**config.mk**
```make
export PLATFORM = ihp-sg13g2
export DESIGN_NAME = voice_alloc
export DESIGN_NICKNAME = d
export VERILOG_FILES = /design/src/rtl/voice_alloc.sv
export SDC_FILE = /design/constraint.sdc
export NUM_CORES = 1
export LEC_CHECK = 0
export ABC_AREA = 1
export BUFFER_PORTS_ARGS = -buffer_cell sg13g2_buf_4
export CAP_MARGIN = 10
export CELL_PAD_IN_SITES_DETAIL_PLACEMENT = 1
export CELL_PAD_IN_SITES_GLOBAL_PLACEMENT = 1
export CORE_ASPECT_RATIO = 1.1
export CORE_UTILIZATION = 30
export CTS_CLUSTER_SIZE = 4
export DETAILED_ROUTE_END_ITERATION = 10
export PLACE_DENSITY = 0.65
export SLEW_MARGIN = 25
export SYNTH_ARGS = -nofsm -noshare
export SYNTH_HDL_FRONTEND = slang
export SYNTH_SLANG_ARGS = --single-unit
```
**constraint.sdc**
```tcl
create_clock -name clk -period 2.4 [get_ports clk]
set_clock_uncertainty 0.2 [all_clocks]
set_input_delay 0.48 -clock clk [delete_from_list [all_inputs] [get_ports clk]]
set_output_delay 0.48 -clock clk [all_outputs]
set_load 0.01 [all_outputs]
```
**src/rtl/voice_alloc.sv**
```systemverilog
// voice_alloc: NCO voice allocator with per-voice age ranking and a 3-state scan FSM.
// Optional VOICE_STEAL_EN: steal the oldest voice instead of dropping a note-on when all voices are busy.
module voice_alloc #(
    parameter int NVOICE = 4
) (
    input  logic                  clk,
    input  logic                  rst,
    input  logic                  ev_valid,
    output logic                  ev_ready,
    input  logic                  ev_on,
    input  logic [6:0]            ev_note,
    input  logic [6:0]            ev_vel,
    output logic [7*NVOICE-1:0]   voice_note,
    output logic [7*NVOICE-1:0]   voice_vel,
    output logic [NVOICE-1:0]     voice_gate,
    output logic                  drop
);
    localparam int AW = $clog2(NVOICE);
    localparam logic [AW-1:0] LAST = AW'(NVOICE - 1);

    typedef enum logic [1:0] {IDLE, SCAN, COMMIT} state_t;

    state_t          state, state_nxt;
    logic [AW-1:0]   idx, match_v, free_v, old_v, tgt;
    logic            match_hit, free_hit;
    logic            cap_on;
    logic [6:0]      cap_note, cap_vel;
    logic [NVOICE-1:0] off_mask, gate;
    logic [6:0]      note [NVOICE];
    logic [6:0]      vel  [NVOICE];
    logic [AW-1:0]   age  [NVOICE];
    logic            take, note_on, alloc;

    assign ev_ready = state == IDLE && !rst;
    assign take     = ev_valid && ev_ready;
    assign note_on  = cap_on && cap_vel != 7'd0;
    assign tgt      = match_hit ? match_v : free_hit ? free_v : old_v;
`ifdef VOICE_STEAL_EN
    assign alloc    = note_on;
`else
    assign alloc    = note_on && (match_hit || free_hit);
`endif
    assign drop       = state == COMMIT && note_on && !alloc;
    assign voice_gate = gate;

    for (genvar i = 0; i < NVOICE; i++) begin : g_pack
        assign voice_note[7*i +: 7] = note[i];
        assign voice_vel[7*i +: 7]  = vel[i];
    end

    always_ff @(posedge clk or posedge rst) begin
        if (rst) state <= IDLE;
        else     state <= state_nxt;
    end

    always_comb begin
        state_nxt = state == IDLE ? (take ? SCAN : IDLE) :
                    state == SCAN ? (idx == LAST ? COMMIT : SCAN) : IDLE;
    end

    always_ff @(posedge clk or posedge rst) begin
        if (rst) begin
            idx       <= '0;
            match_v   <= '0;
            free_v    <= '0;
            old_v     <= '0;
            match_hit <= 1'b0;
            free_hit  <= 1'b0;
            off_mask  <= '0;
            cap_on    <= 1'b0;
            cap_note  <= '0;
            cap_vel   <= '0;
            gate      <= '0;
            for (int i = 0; i < NVOICE; i++) begin
                note[i] <= '0;
                vel[i]  <= '0;
                age[i]  <= AW'(i);
            end
        end else begin
            if (take) begin
                cap_on    <= ev_on;
                cap_note  <= ev_note;
                cap_vel   <= ev_vel;
                idx       <= '0;
                match_hit <= 1'b0;
                free_hit  <= 1'b0;
                off_mask  <= '0;
            end
            if (state == SCAN) begin
                idx <= idx + 1'b1;
                if (gate[idx] && note[idx] == cap_note) begin
                    off_mask[idx] <= 1'b1;
                    if (!match_hit) begin
                        match_hit <= 1'b1;
                        match_v   <= idx;
                    end
                end
                if (!gate[idx] && !free_hit) begin
                    free_hit <= 1'b1;
                    free_v   <= idx;
                end
                if (age[idx] == LAST) old_v <= idx;
            end
            // Voice state only ever changes here, so the scan sees a stable snapshot.
            if (state == COMMIT) begin
                if (alloc) begin
                    for (int i = 0; i < NVOICE; i++) begin
                        if (AW'(i) == tgt) begin
                            note[i] <= cap_note;
                            vel[i]  <= cap_vel;
                            gate[i] <= 1'b1;
                            age[i]  <= '0;
                        end else if (age[i] < age[tgt]) begin
                            age[i] <= age[i] + 1'b1;
                        end
                    end
                end else if (!note_on) begin
                    gate <= gate & ~off_mask;
                end
            end
        end
    end
endmodule

```
== Word level (Yosys, flattened, before mapping) ==
Index checks and enable logic that the tools add are counted.

* Add/sub/neg operators: 5
* Bitwise logic cells: 6
* $lt $le $gt $ge: 8
* Equal/unequal tests: 13
* Reductions and logical operators: 37
* Muxes and demuxes: 45

{| class="wikitable"
|+ Operators with widths
! kind !! number
|-
| AND reduction 3 bit || 13
|-
| two-way mux 2 bit || 19
|-
| two-way mux 4 bit || 5
|-
| binary-select mux 7 bit (select 2 bit) || 1
|-
| two-way mux 1 bit || 14
|-
| two-way mux 7 bit || 2
|-
| adder 2 x 1 -> 2 bit (second input constant) || 5
|-
| inequality test 2 x 1 -> 1 bit (second input constant) || 5
|-
| nonzero test 2 bit || 5
|-
| logical AND 1 bit || 9
|-
| binary-select mux 2 bit (select 2 bit) || 2
|-
| < comparator 2 bit || 4
|-
| equality test 7 bit || 1
|-
| nonzero test 7 bit || 1
|-
| equality test 2 bit (second input constant) || 3
|-
| greater-or-equal comparator 3 bit (second input constant) || 2
|-
| NOT 2 -> 3 bit || 2
|-
| bitwise AND 4 bit || 1
|-
| equality test 2 bit (first input constant) || 2
|-
| zero test 1 bit || 4
|-
| zero test 2 bit || 2
|-
| NOT 4 bit || 1
|-
| bitwise OR 4 bit || 1
|-
| AND reduction 2 bit || 2
|-
| 8 further kinds || 8
|}

* Input port bits: 18
* Output and inout bits: 62
* Flip-flop bits (word level): 99
* Word-level logic and storage cells: 141

== Logic depth before layout (Yosys ltp) ==
Gate-level depths: netlist of run 1.

* Word-level depth: 9
* Depth in mapped cells: 14
* Mapped depth without buffers: 14

== Least setup slack after synthesis of run 1 ==
No wires, ideal clock.

* Path kind: register to register
* Start: register idx[0]
* End: register match_v[0]
* Period minus slack after synthesis: 1,446 ps
* Library setup time: 120 ps
* Data arrival time: 1,126 ps
* Stages on the path, launching flop included: 15
* Path slack: 954 ps
* Cell sequence: dfrbpq_1 > buf_16 > nor2_2 > inv_4 > nor2b_2 > a21oi_1 > and2_2 > nand2_2 > nand2_2 > nor2_2 > nand2_2 > nor2_2 > nand3_1 > nand2_1 > nand2_1

* Cells in the longest elaborated chain, start to end: 7

{| class="wikitable"
|+ RTL lines
! element !! RTL line !! source
|-
| from (decl) || 24 || <nowiki>logic [AW-1:0] idx, match_v, free_v, old_v, tgt;</nowiki>
|-
| from (signal assigned) || 90 || <nowiki>idx <= idx + 1'b1;</nowiki>
|-
| NOT 2 -> 3 bit (implied by the code) || 91 || <nowiki>if (gate[idx] && note[idx] == cap_note) begin</nowiki>
|-
| binary-select mux 7 bit (select 2 bit) || 91 ||
|-
| two-way mux 7 bit (implied by the code) (2 in a row) || 91 ||
|-
| equality test 7 bit || 91 ||
|-
| logical AND 1 bit || 91 ||
|-
| AND reduction 3 bit (no line) || n/a ||
|-
| to (signal assigned) || 95 || <nowiki>match_v <= idx;</nowiki>
|-
| to (decl) || 24 ||
|}

Several ways; a longest one is shown, not always the timed one. The select of a mux whose other input is x is not followed.
A chain may end at the register's enable or synchronous reset.

== Worst setup path after layout of run 1 ==
* Start: register cap_vel[0]
* End: output port drop

* Cells in the longest elaborated chain, start to end: 5

{| class="wikitable"
|+ RTL lines
! element !! RTL line !! source
|-
| from (decl) || 27 || <nowiki>logic [6:0] cap_note, cap_vel;</nowiki>
|-
| from (signal assigned) || 83 || <nowiki>cap_vel <= ev_vel;</nowiki>
|-
| nonzero test 7 bit (*) || 36 || <nowiki>assign note_on = cap_on && cap_vel != 7'd0;</nowiki>
|-
| logical AND 1 bit (*) || 36 ||
|-
| logical AND 1 bit || 41 || <nowiki>assign alloc = note_on && (match_hit || free_hit);</nowiki>
|-
| zero test 1 bit || 43 || <nowiki>assign drop = state == COMMIT && note_on && !alloc;</nowiki>
|-
| logical AND 1 bit (*) || 43 ||
|-
| to (decl) || 16 || <nowiki>output logic drop</nowiki>
|}

Mark *: on every way between the ends. The rest lies on a longest branch, timed or not.

==> reports/metrics.csv, run 1 <==
stage;metric;value;unit
clocking;post_cts resized;0;
finish;Antenna Cells;0;
sta;Fin Setup TNS;0;ns
route;WL Metal4;193;µm
sta;final hold vios;0;
clocking;Clock Path Buffers;2;
route;post-route antenna net violation count;0;
yosys;top_reg_cell synth;dfrbpq_1;
sta;Slew Limit Headroom;90.2;%
yosys;most numerous cell in the Yosys netlist;nand2_1;
critical_path;crit path kind;register to output pin;
route;DRC viols;0;
sta;max-fanout violation count;1;
yosys;compound-cell area share of the yosys netlist;12.3;%
floorplanning;die width;199;µm
yosys;ranking of synthesized cells by area;dfrbpq_1 (55%), nand2_1 (11%), o21ai_1 (8.9%);
sta;Tightest Pin Transition;0.246;ns
floorplanning;std cell rows;47;
outcome;status;finished with violations;
sta;fmax;528;MHz
sta;Tcrit/Tclk final;78.9;%
yosys;top cells by count, synth;nand2_1 (135), dfrbpq_1 (99), o21ai_1 (87);
place;GPL Wtd Cong;0.542;
global_route;largest net degree at the start of global routing;17;
pwr;Comb pwr share;28.6;%
hold_path;Hold Crit Class;register to register;
route;DR WL/cell;29.6;µm
floorplanning;Die Footprint;42700;µm²
route;Metal3 WL post-DR;9.04;mm
floorplanning;tap cells;0;
place;I/O Buffers;79;
yosys;multiplexer area fraction after synthesis;0;%
pwr;Pwr Density;642;nW/µm²
pwr;Int Power;0.00485;W
finish;layout cell share with drive strength beyond 1;21.0;%
clocking;# clock sinks;99;
pwr;maximum VDD drop;10.4;mV
clocking;setup bufs post-CTS;0;
route;routed vias;4044;
route;Pre-Repair DR Iteration Count;4;
hold_path;worst hold path startpoint;match_v[0]$_DFFE_PP0P_;
global_route;initial antenna violation count;0;
critical_path;CP required;1.72;ns
global_route;first-pass GRT wire length;31.6;mm
sta;RSZ-0062 raised after global routing;false;
yosys;Avg Cell Area, Syn;16.0;µm²
pwr;switch share;29.3;%
run;max-cap check violation count;0;
critical_path;Critical Path Sink Type;output pin;
yosys;synthesized net count;572;
yosys;simple-gate share of the synthesized area;24.2;%
route;Metal2 wire length;11.0;mm
yosys;Synth Warn #;1;
sta;minimum clock period;1.89;ns
yosys;mapped cell area;8840;µm²
clocking;TritonCTS clock tree;done;
finish;Area Overhead vs Synth;20.9;%
critical_path;RR Startpoint;cap_vel[0]$_DFFE_PP0P_;
outcome;failing checks;max-fanout violations;
pwr;sw power;0.00201;W
finish;Layout Utilization;36.9;%
global_route;GRT Total Usage;6.64;%
clocking;CTS Hold Buffers Added;0;
clocking;Reg clk slew, reported paths;0.03;ns
yosys;Yosys reg bits;99;
sta;max-slew violations;0;
floorplanning;Core ar.;29000;µm²
route;final wirelength;20.2;mm
route;via/cell ratio;5.94;
finish;filler cell count;2041;
critical_path;Critical Path Start Type;register;
global_route;vias in the first global route;4449;
yosys;Yosys top cell area share;54.9;%
floorplanning;Starting Density;30.5;%
yosys;post-synthesis sequential area ratio;54.9;%
finish;Total Nets Final;688;
pwr;share of power burned in the clock network;22.2;%
yosys;cell accounting for the most synthesized area;dfrbpq_1;
clocking;Skew-Pair Late Insertion Delay;0.30;ns
floorplanning;die extent in y;215;µm
critical_path;CP max FO;6;
critical_path;CP Launch Point;cap_vel[0]$_DFFE_PP0P_;
place;HPWL Detailed;16.3;mm
yosys;largest family of logic cells by synthesized area;simple AND/OR/NAND/NOR gates;
global_route;Overflow after GRT;0;
pwr;sequential share of power;49.1;%
clocking;# H-tree levels;4;
floorplanning;io pins;80;
sta;final setup violation count;0;
clocking;Clock Tree Root;buf_8;
clocking;CTS buffer count;17;
route;DR iter-0 viols;192;
pwr;leakage;1150;nW
yosys;post-synthesis cell type count;25;
yosys;xor/xnor cell area share of the yosys netlist;0.328;%
critical_path;CP arrival;1.21;ns
yosys;Gate Count Post-Synth;554;
## metrics by stage
step	std cells	instance area, µm²	hold WS (ns)	setup slack [ns]	total power (W)
floorplan	554	8840	0.0635	0.647	0.00454
global placement	651	9870	0.0845	0.605	0.00535
detailed placement	651	9870	0.0897	0.540	0.00539
CTS	681	10700	0.0965	0.430	0.00693
global route	681	10700	0.113	0.340	0.00727
finish	681	10700	0.0938	0.506	0.00686
## final timing paths
check                                                 end  depth (start not counted)  slack (ns)
worst min register to register     match_v[0]$_DFFE_PP0P_                          2        0.09
min in group asynchronous              age[0]$_DFFE_PP1P_                          2        0.27
worst max register to register  voice_vel[10]$_DFFE_PP0P_                         10        0.57
max in group asynchronous       voice_note[5]$_DFFE_PP0P_                          5        1.13
worst min-delay path               match_v[0]$_DFFE_PP0P_                          2        0.09
worst max-delay path                                 drop                          7        0.51
## state kept, by name (all words and copies together), names as in the netlist, 2 cells and up
signal and flops:
age 8, cap_note 7, cap_vel 7, free_v 2, idx 2, match_v 2, off_mask 4, old_v 2
state 2, voice_gate 4, voice_note 28, voice_vel 28
## critical path, cell delays in order, from the launching register on
cell      delay (ns)
dfrbpq_1        0.17
inv_2           0.08
nand4_1         0.16
nor4_2          0.23
nor2_1          0.08
nand2_1         0.06
nor3_1          0.05
buf_4           0.08
## routing by layer
metal	vias to the layer above	part of all wire (%)	track usage [%]
Metal2	1882	54	16.5
Metal4	0	0.96	0
Metal5	-	0	0
Metal3	40	45	10.6
Metal1	2122	-	-
## power groups by stage
stage	Clock, W	Sequential, W	Combinational (W)
finish	0.00153	0.00337	0.00197
floorplan	0	0.00331	0.00123
detailed placement	0	0.00340	0.00199
global placement	0	0.00339	0.00196
global route	0.00161	0.00344	0.00222
CTS	0.00155	0.00339	0.00200
## cells by family after synthesis
kind of cell,count (synthesis)
simple gates,259
compound gates,119
xor+xnor,2
flops,99
buf+inv,75
## area by class of cell
cell class                 count  area (µm²)  area share [%]
sequential                    99        4850            45.4
multi-input combinational    380        3260            30.5
timing repair buffer         120        1440            13.5
clock buffer                  17         749            7.01
inverter                      52         316            2.95
clock inverter                13        70.8           0.662
## cells in the final DEF (no fill, tap or decap)
cell type  count
a21oi_1       27
a22oi_1        5
and2_2         1
buf_1         41
buf_16        16
buf_4         79
buf_8          1
dfrbpq_1      99
inv_1         53
inv_2          9
inv_4          3
nand2_1      135
nand2_2       18
nand2b_1       3
nand3_1       24
nand4_1        4
nor2_1        43
nor2_2         8
nor2b_1       10
nor2b_2        2
nor3_1         5
nor3_2         5
nor4_2         1
o21ai_1       87
xnor2_1        2
(Power assumes the default switching activity.)
==> inputs of run 2 (changes only) <==
Settings changed: PLACE_DENSITY 0.65 to 0.63.
Clock period 2.4 ns to 2 ns, I/O delays scaled along.
==> run 2 against run 1 <==
Compared with the run above: the flow still finishes with violations (max-fanout violations); core utilization grew 0.14 points; critical path depth grew 4; design area grew 0.37%; first-iteration DRC count shrank 20%; critical path type is now register to register; critical endpoint is now off_mask[1]$_DFF_PP0_; largest cell class unchanged; largest power group unchanged.
==> reports/metrics.csv, run 2 (same netlist as run 1, synthesis figures left out) <==
stage;metric;value;unit;change
critical_path;CP Launch Point;idx[0]$_DFFE_PP0P_;;was cap_vel[0]$_DFFE_PP0P_
route;DR WL/cell;30.2;µm;was 29.6 µm
critical_path;CP arrival;1.78;ns;was 1.21 ns
clocking;Clock Tree Root;buf_8;;unchanged
finish;Area Overhead vs Synth;21.3;%;was 20.9%
sta;minimum clock period;1.81;ns;
critical_path;Critical Path Start Type;register;;unchanged
global_route;first-pass GRT wire length;32.2;mm;was 31.6 mm
floorplanning;die width;199;µm;unchanged
pwr;share of power burned in the clock network;22.1;%;was 22.2%
outcome;status;finished with violations;;unchanged
clocking;CTS Hold Buffers Added;0;;unchanged
clocking;CTS buffer count;17;;unchanged
clocking;Reg clk slew, reported paths;0.03;ns;about the same
pwr;sequential share of power;48.7;%;was 49.1%
place;GPL Wtd Cong;0.537;;was 0.542
critical_path;crit path kind;register to register;;was register to output pin
route;post-route antenna net violation count;0;;unchanged
sta;Fin Setup TNS;0;ns;unchanged
floorplanning;die extent in y;215;µm;unchanged
pwr;switch share;29.7;%;was 29.3%
clocking;Skew-Pair Late Insertion Delay;0.30;ns;about the same
finish;most frequent cells in the layout;nand2_1 (135), dfrbpq_1 (99), o21ai_1 (87);;unchanged
global_route;Overflow after GRT;0;;unchanged
finish;filler cell count;2064;;was 2,041
critical_path;RR Endpoint;off_mask[1]$_DFF_PP0_;;was voice_vel[10]$_DFFE_PP0P_
critical_path;crit path to;off_mask[1]$_DFF_PP0_;;was drop
finish;Antenna Cells;0;;unchanged
pwr;sw power;0.00247;W;was 0.00201 W
finish;layout cell share with drive strength beyond 1;21.1;%;was 21.0%
critical_path;RR Startpoint;idx[0]$_DFFE_PP0P_;;was cap_vel[0]$_DFFE_PP0P_
pwr;leakage;1150;nW;about the same
route;via/cell ratio;5.99;;was 5.94
sta;final hold vios;0;;unchanged
global_route;GRT Total Usage;6.77;%;was 6.64%
sta;RSZ-0062 raised after global routing;false;;unchanged
critical_path;Worst Reg2Reg Path Length in Cells;11;;was 10
sta;WHS;0.0778;ns;was 0.0938 ns
clocking;TritonCTS clock tree;done;;unchanged
floorplanning;Core ar.;29000;µm²;unchanged
run;max-cap check violation count;0;;unchanged
clocking;Clock Path Buffers;2;;unchanged
global_route;largest net degree at the start of global routing;17;;unchanged
hold_path;Hold Crit Class;input port to register;;was register to register
route;routed vias;4110;;was 4,044
finish;commonest non-fill, non-tap cell in the layout;nand2_1;;unchanged
route;DRC viols;0;;unchanged
sta;max-slew violations;0;;unchanged
critical_path;CP max FO;8;;was 6
route;Pre-Repair DR Iteration Count;4;;unchanged
floorplanning;std cell rows;47;;unchanged
pwr;Int Power;0.00583;W;was 0.00485 W
sta;Slew Limit Headroom;88.7;%;was 90.2%
critical_path;internal reg-to-reg setup slack;0.19;ns;was 0.57 ns
finish;Total Nets Final;693;;was 688
floorplanning;tap cells;0;;unchanged
outcome;failing checks;max-fanout violations;;unchanged
critical_path;CP required;1.96;ns;was 1.72 ns
sta;Tcrit/Tclk final;90.6;%;
hold_path;worst hold path startpoint;ev_vel[6];;was match_v[0]$_DFFE_PP0P_
clocking;# H-tree levels;4;;unchanged
place;HPWL Detailed;16.4;mm;was 16.3 mm
critical_path;Critical Path Sink Type;register;;was output pin
sta;final setup violation count;0;;unchanged
global_route;vias in the first global route;4458;;was 4,449
pwr;Pwr Density;774;nW/µm²;was 642 nW/µm²
clocking;# clock sinks;99;;unchanged
sta;max-fanout violation count;1;;unchanged
sta;fmax;552;MHz;
global_route;initial antenna violation count;0;;unchanged
floorplanning;Die Footprint;42700;µm²;unchanged
floorplanning;Starting Density;30.5;%;unchanged
place;I/O Buffers;79;;unchanged
route;final wirelength;20.7;mm;was 20.2 mm
floorplanning;io pins;80;;unchanged
sta;Tightest Pin Transition;0.283;ns;was 0.246 ns
pwr;maximum VDD drop;21.7;mV;was 10.4 mV
route;DR iter-0 viols;153;;was 192
pwr;Comb pwr share;29.2;%;was 28.6%
[run 2: cell count changes in the layout (fill, tap and decap cells not counted)]
cell | before | now
buf_2 | 0 | 2
buf_1 | 41 | 44
[run 2: area by class of cell]
cell class	instances	area, µm²	area share (%)
sequential	99	4850	45.2
multi-input combinational	380	3260	30.4
timing repair buffer	125	1480	13.8
clock buffer	17	749	6.99
inverter	52	316	2.94
clock inverter	13	70.8	0.660
[run 2: how the worst min path moves through the flow]
stage,depth (start not counted),endpoint
floorplan,2,match_v[1]$_DFFE_PP0P_
global placement,2,match_v[0]$_DFFE_PP0P_
detailed placement,2,free_v[1]$_DFFE_PP0P_
CTS,3,cap_vel[6]$_DFFE_PP0P_
global route,3,cap_vel[6]$_DFFE_PP0P_
finish,3,cap_vel[6]$_DFFE_PP0P_
[run 2: per-layer routing]
layer   global-route usage (%)  share of wire, %  up-vias  routed length, µm
Metal5                       0                 0        -                  0
Metal1                       -                 -     2137                  -
Metal4                       0               1.1        0                229
Metal3                    11.2                45       42               9420
Metal2                    16.5                53     1931              11100
[run 2: power groups by stage]
stage / clock (W) / sequential [W] / combinational (W)
3_5_place_dp: 0 / 0.00408 / 0.00244
6_report: 0.00184 / 0.00405 / 0.00242
3_3_place_gp: 0 / 0.00407 / 0.00238
4_1_cts: 0.00187 / 0.00406 / 0.00245
5_1_grt: 0.00195 / 0.00412 / 0.00273
2_1_floorplan: 0 / 0.00397 / 0.00147
[run 2: per-stage QoR]
step	utilization (%)	instance area (µm²)	power [W]	worst slack (ns)	cells
floorplan	-	8840	0.00544	0.327	554
global placement	34.1	9880	0.00645	0.158	653
detailed placement	34.1	9880	0.00652	0.121	653
CTS	36.9	10700	0.00838	0.107	683
global route	37.0	10700	0.00881	0.0126	686
finish	37.0	10700	0.00830	0.188	686
[run 2: critical path, stage by stage (launching register included)]
cell,delay [ns]
dfrbpq_1,0.30
inv_2,0.10
nor2_2,0.21
nand2_1,0.10
o21ai_1,0.06
nor3_1,0.07
xnor2_1,0.10
nor2_1,0.10
nand2_2,0.07
nor2_2,0.12
nand2_1,0.13
o21ai_1,0.12
[run 2: repair_timing]
item | in CTS | in global routing
setup buffers | 0 | 3
endpoints found under the setup margin | 0 | 5
endpoints found under the hold margin | 0 | 0
resized for setup | 0 | 0
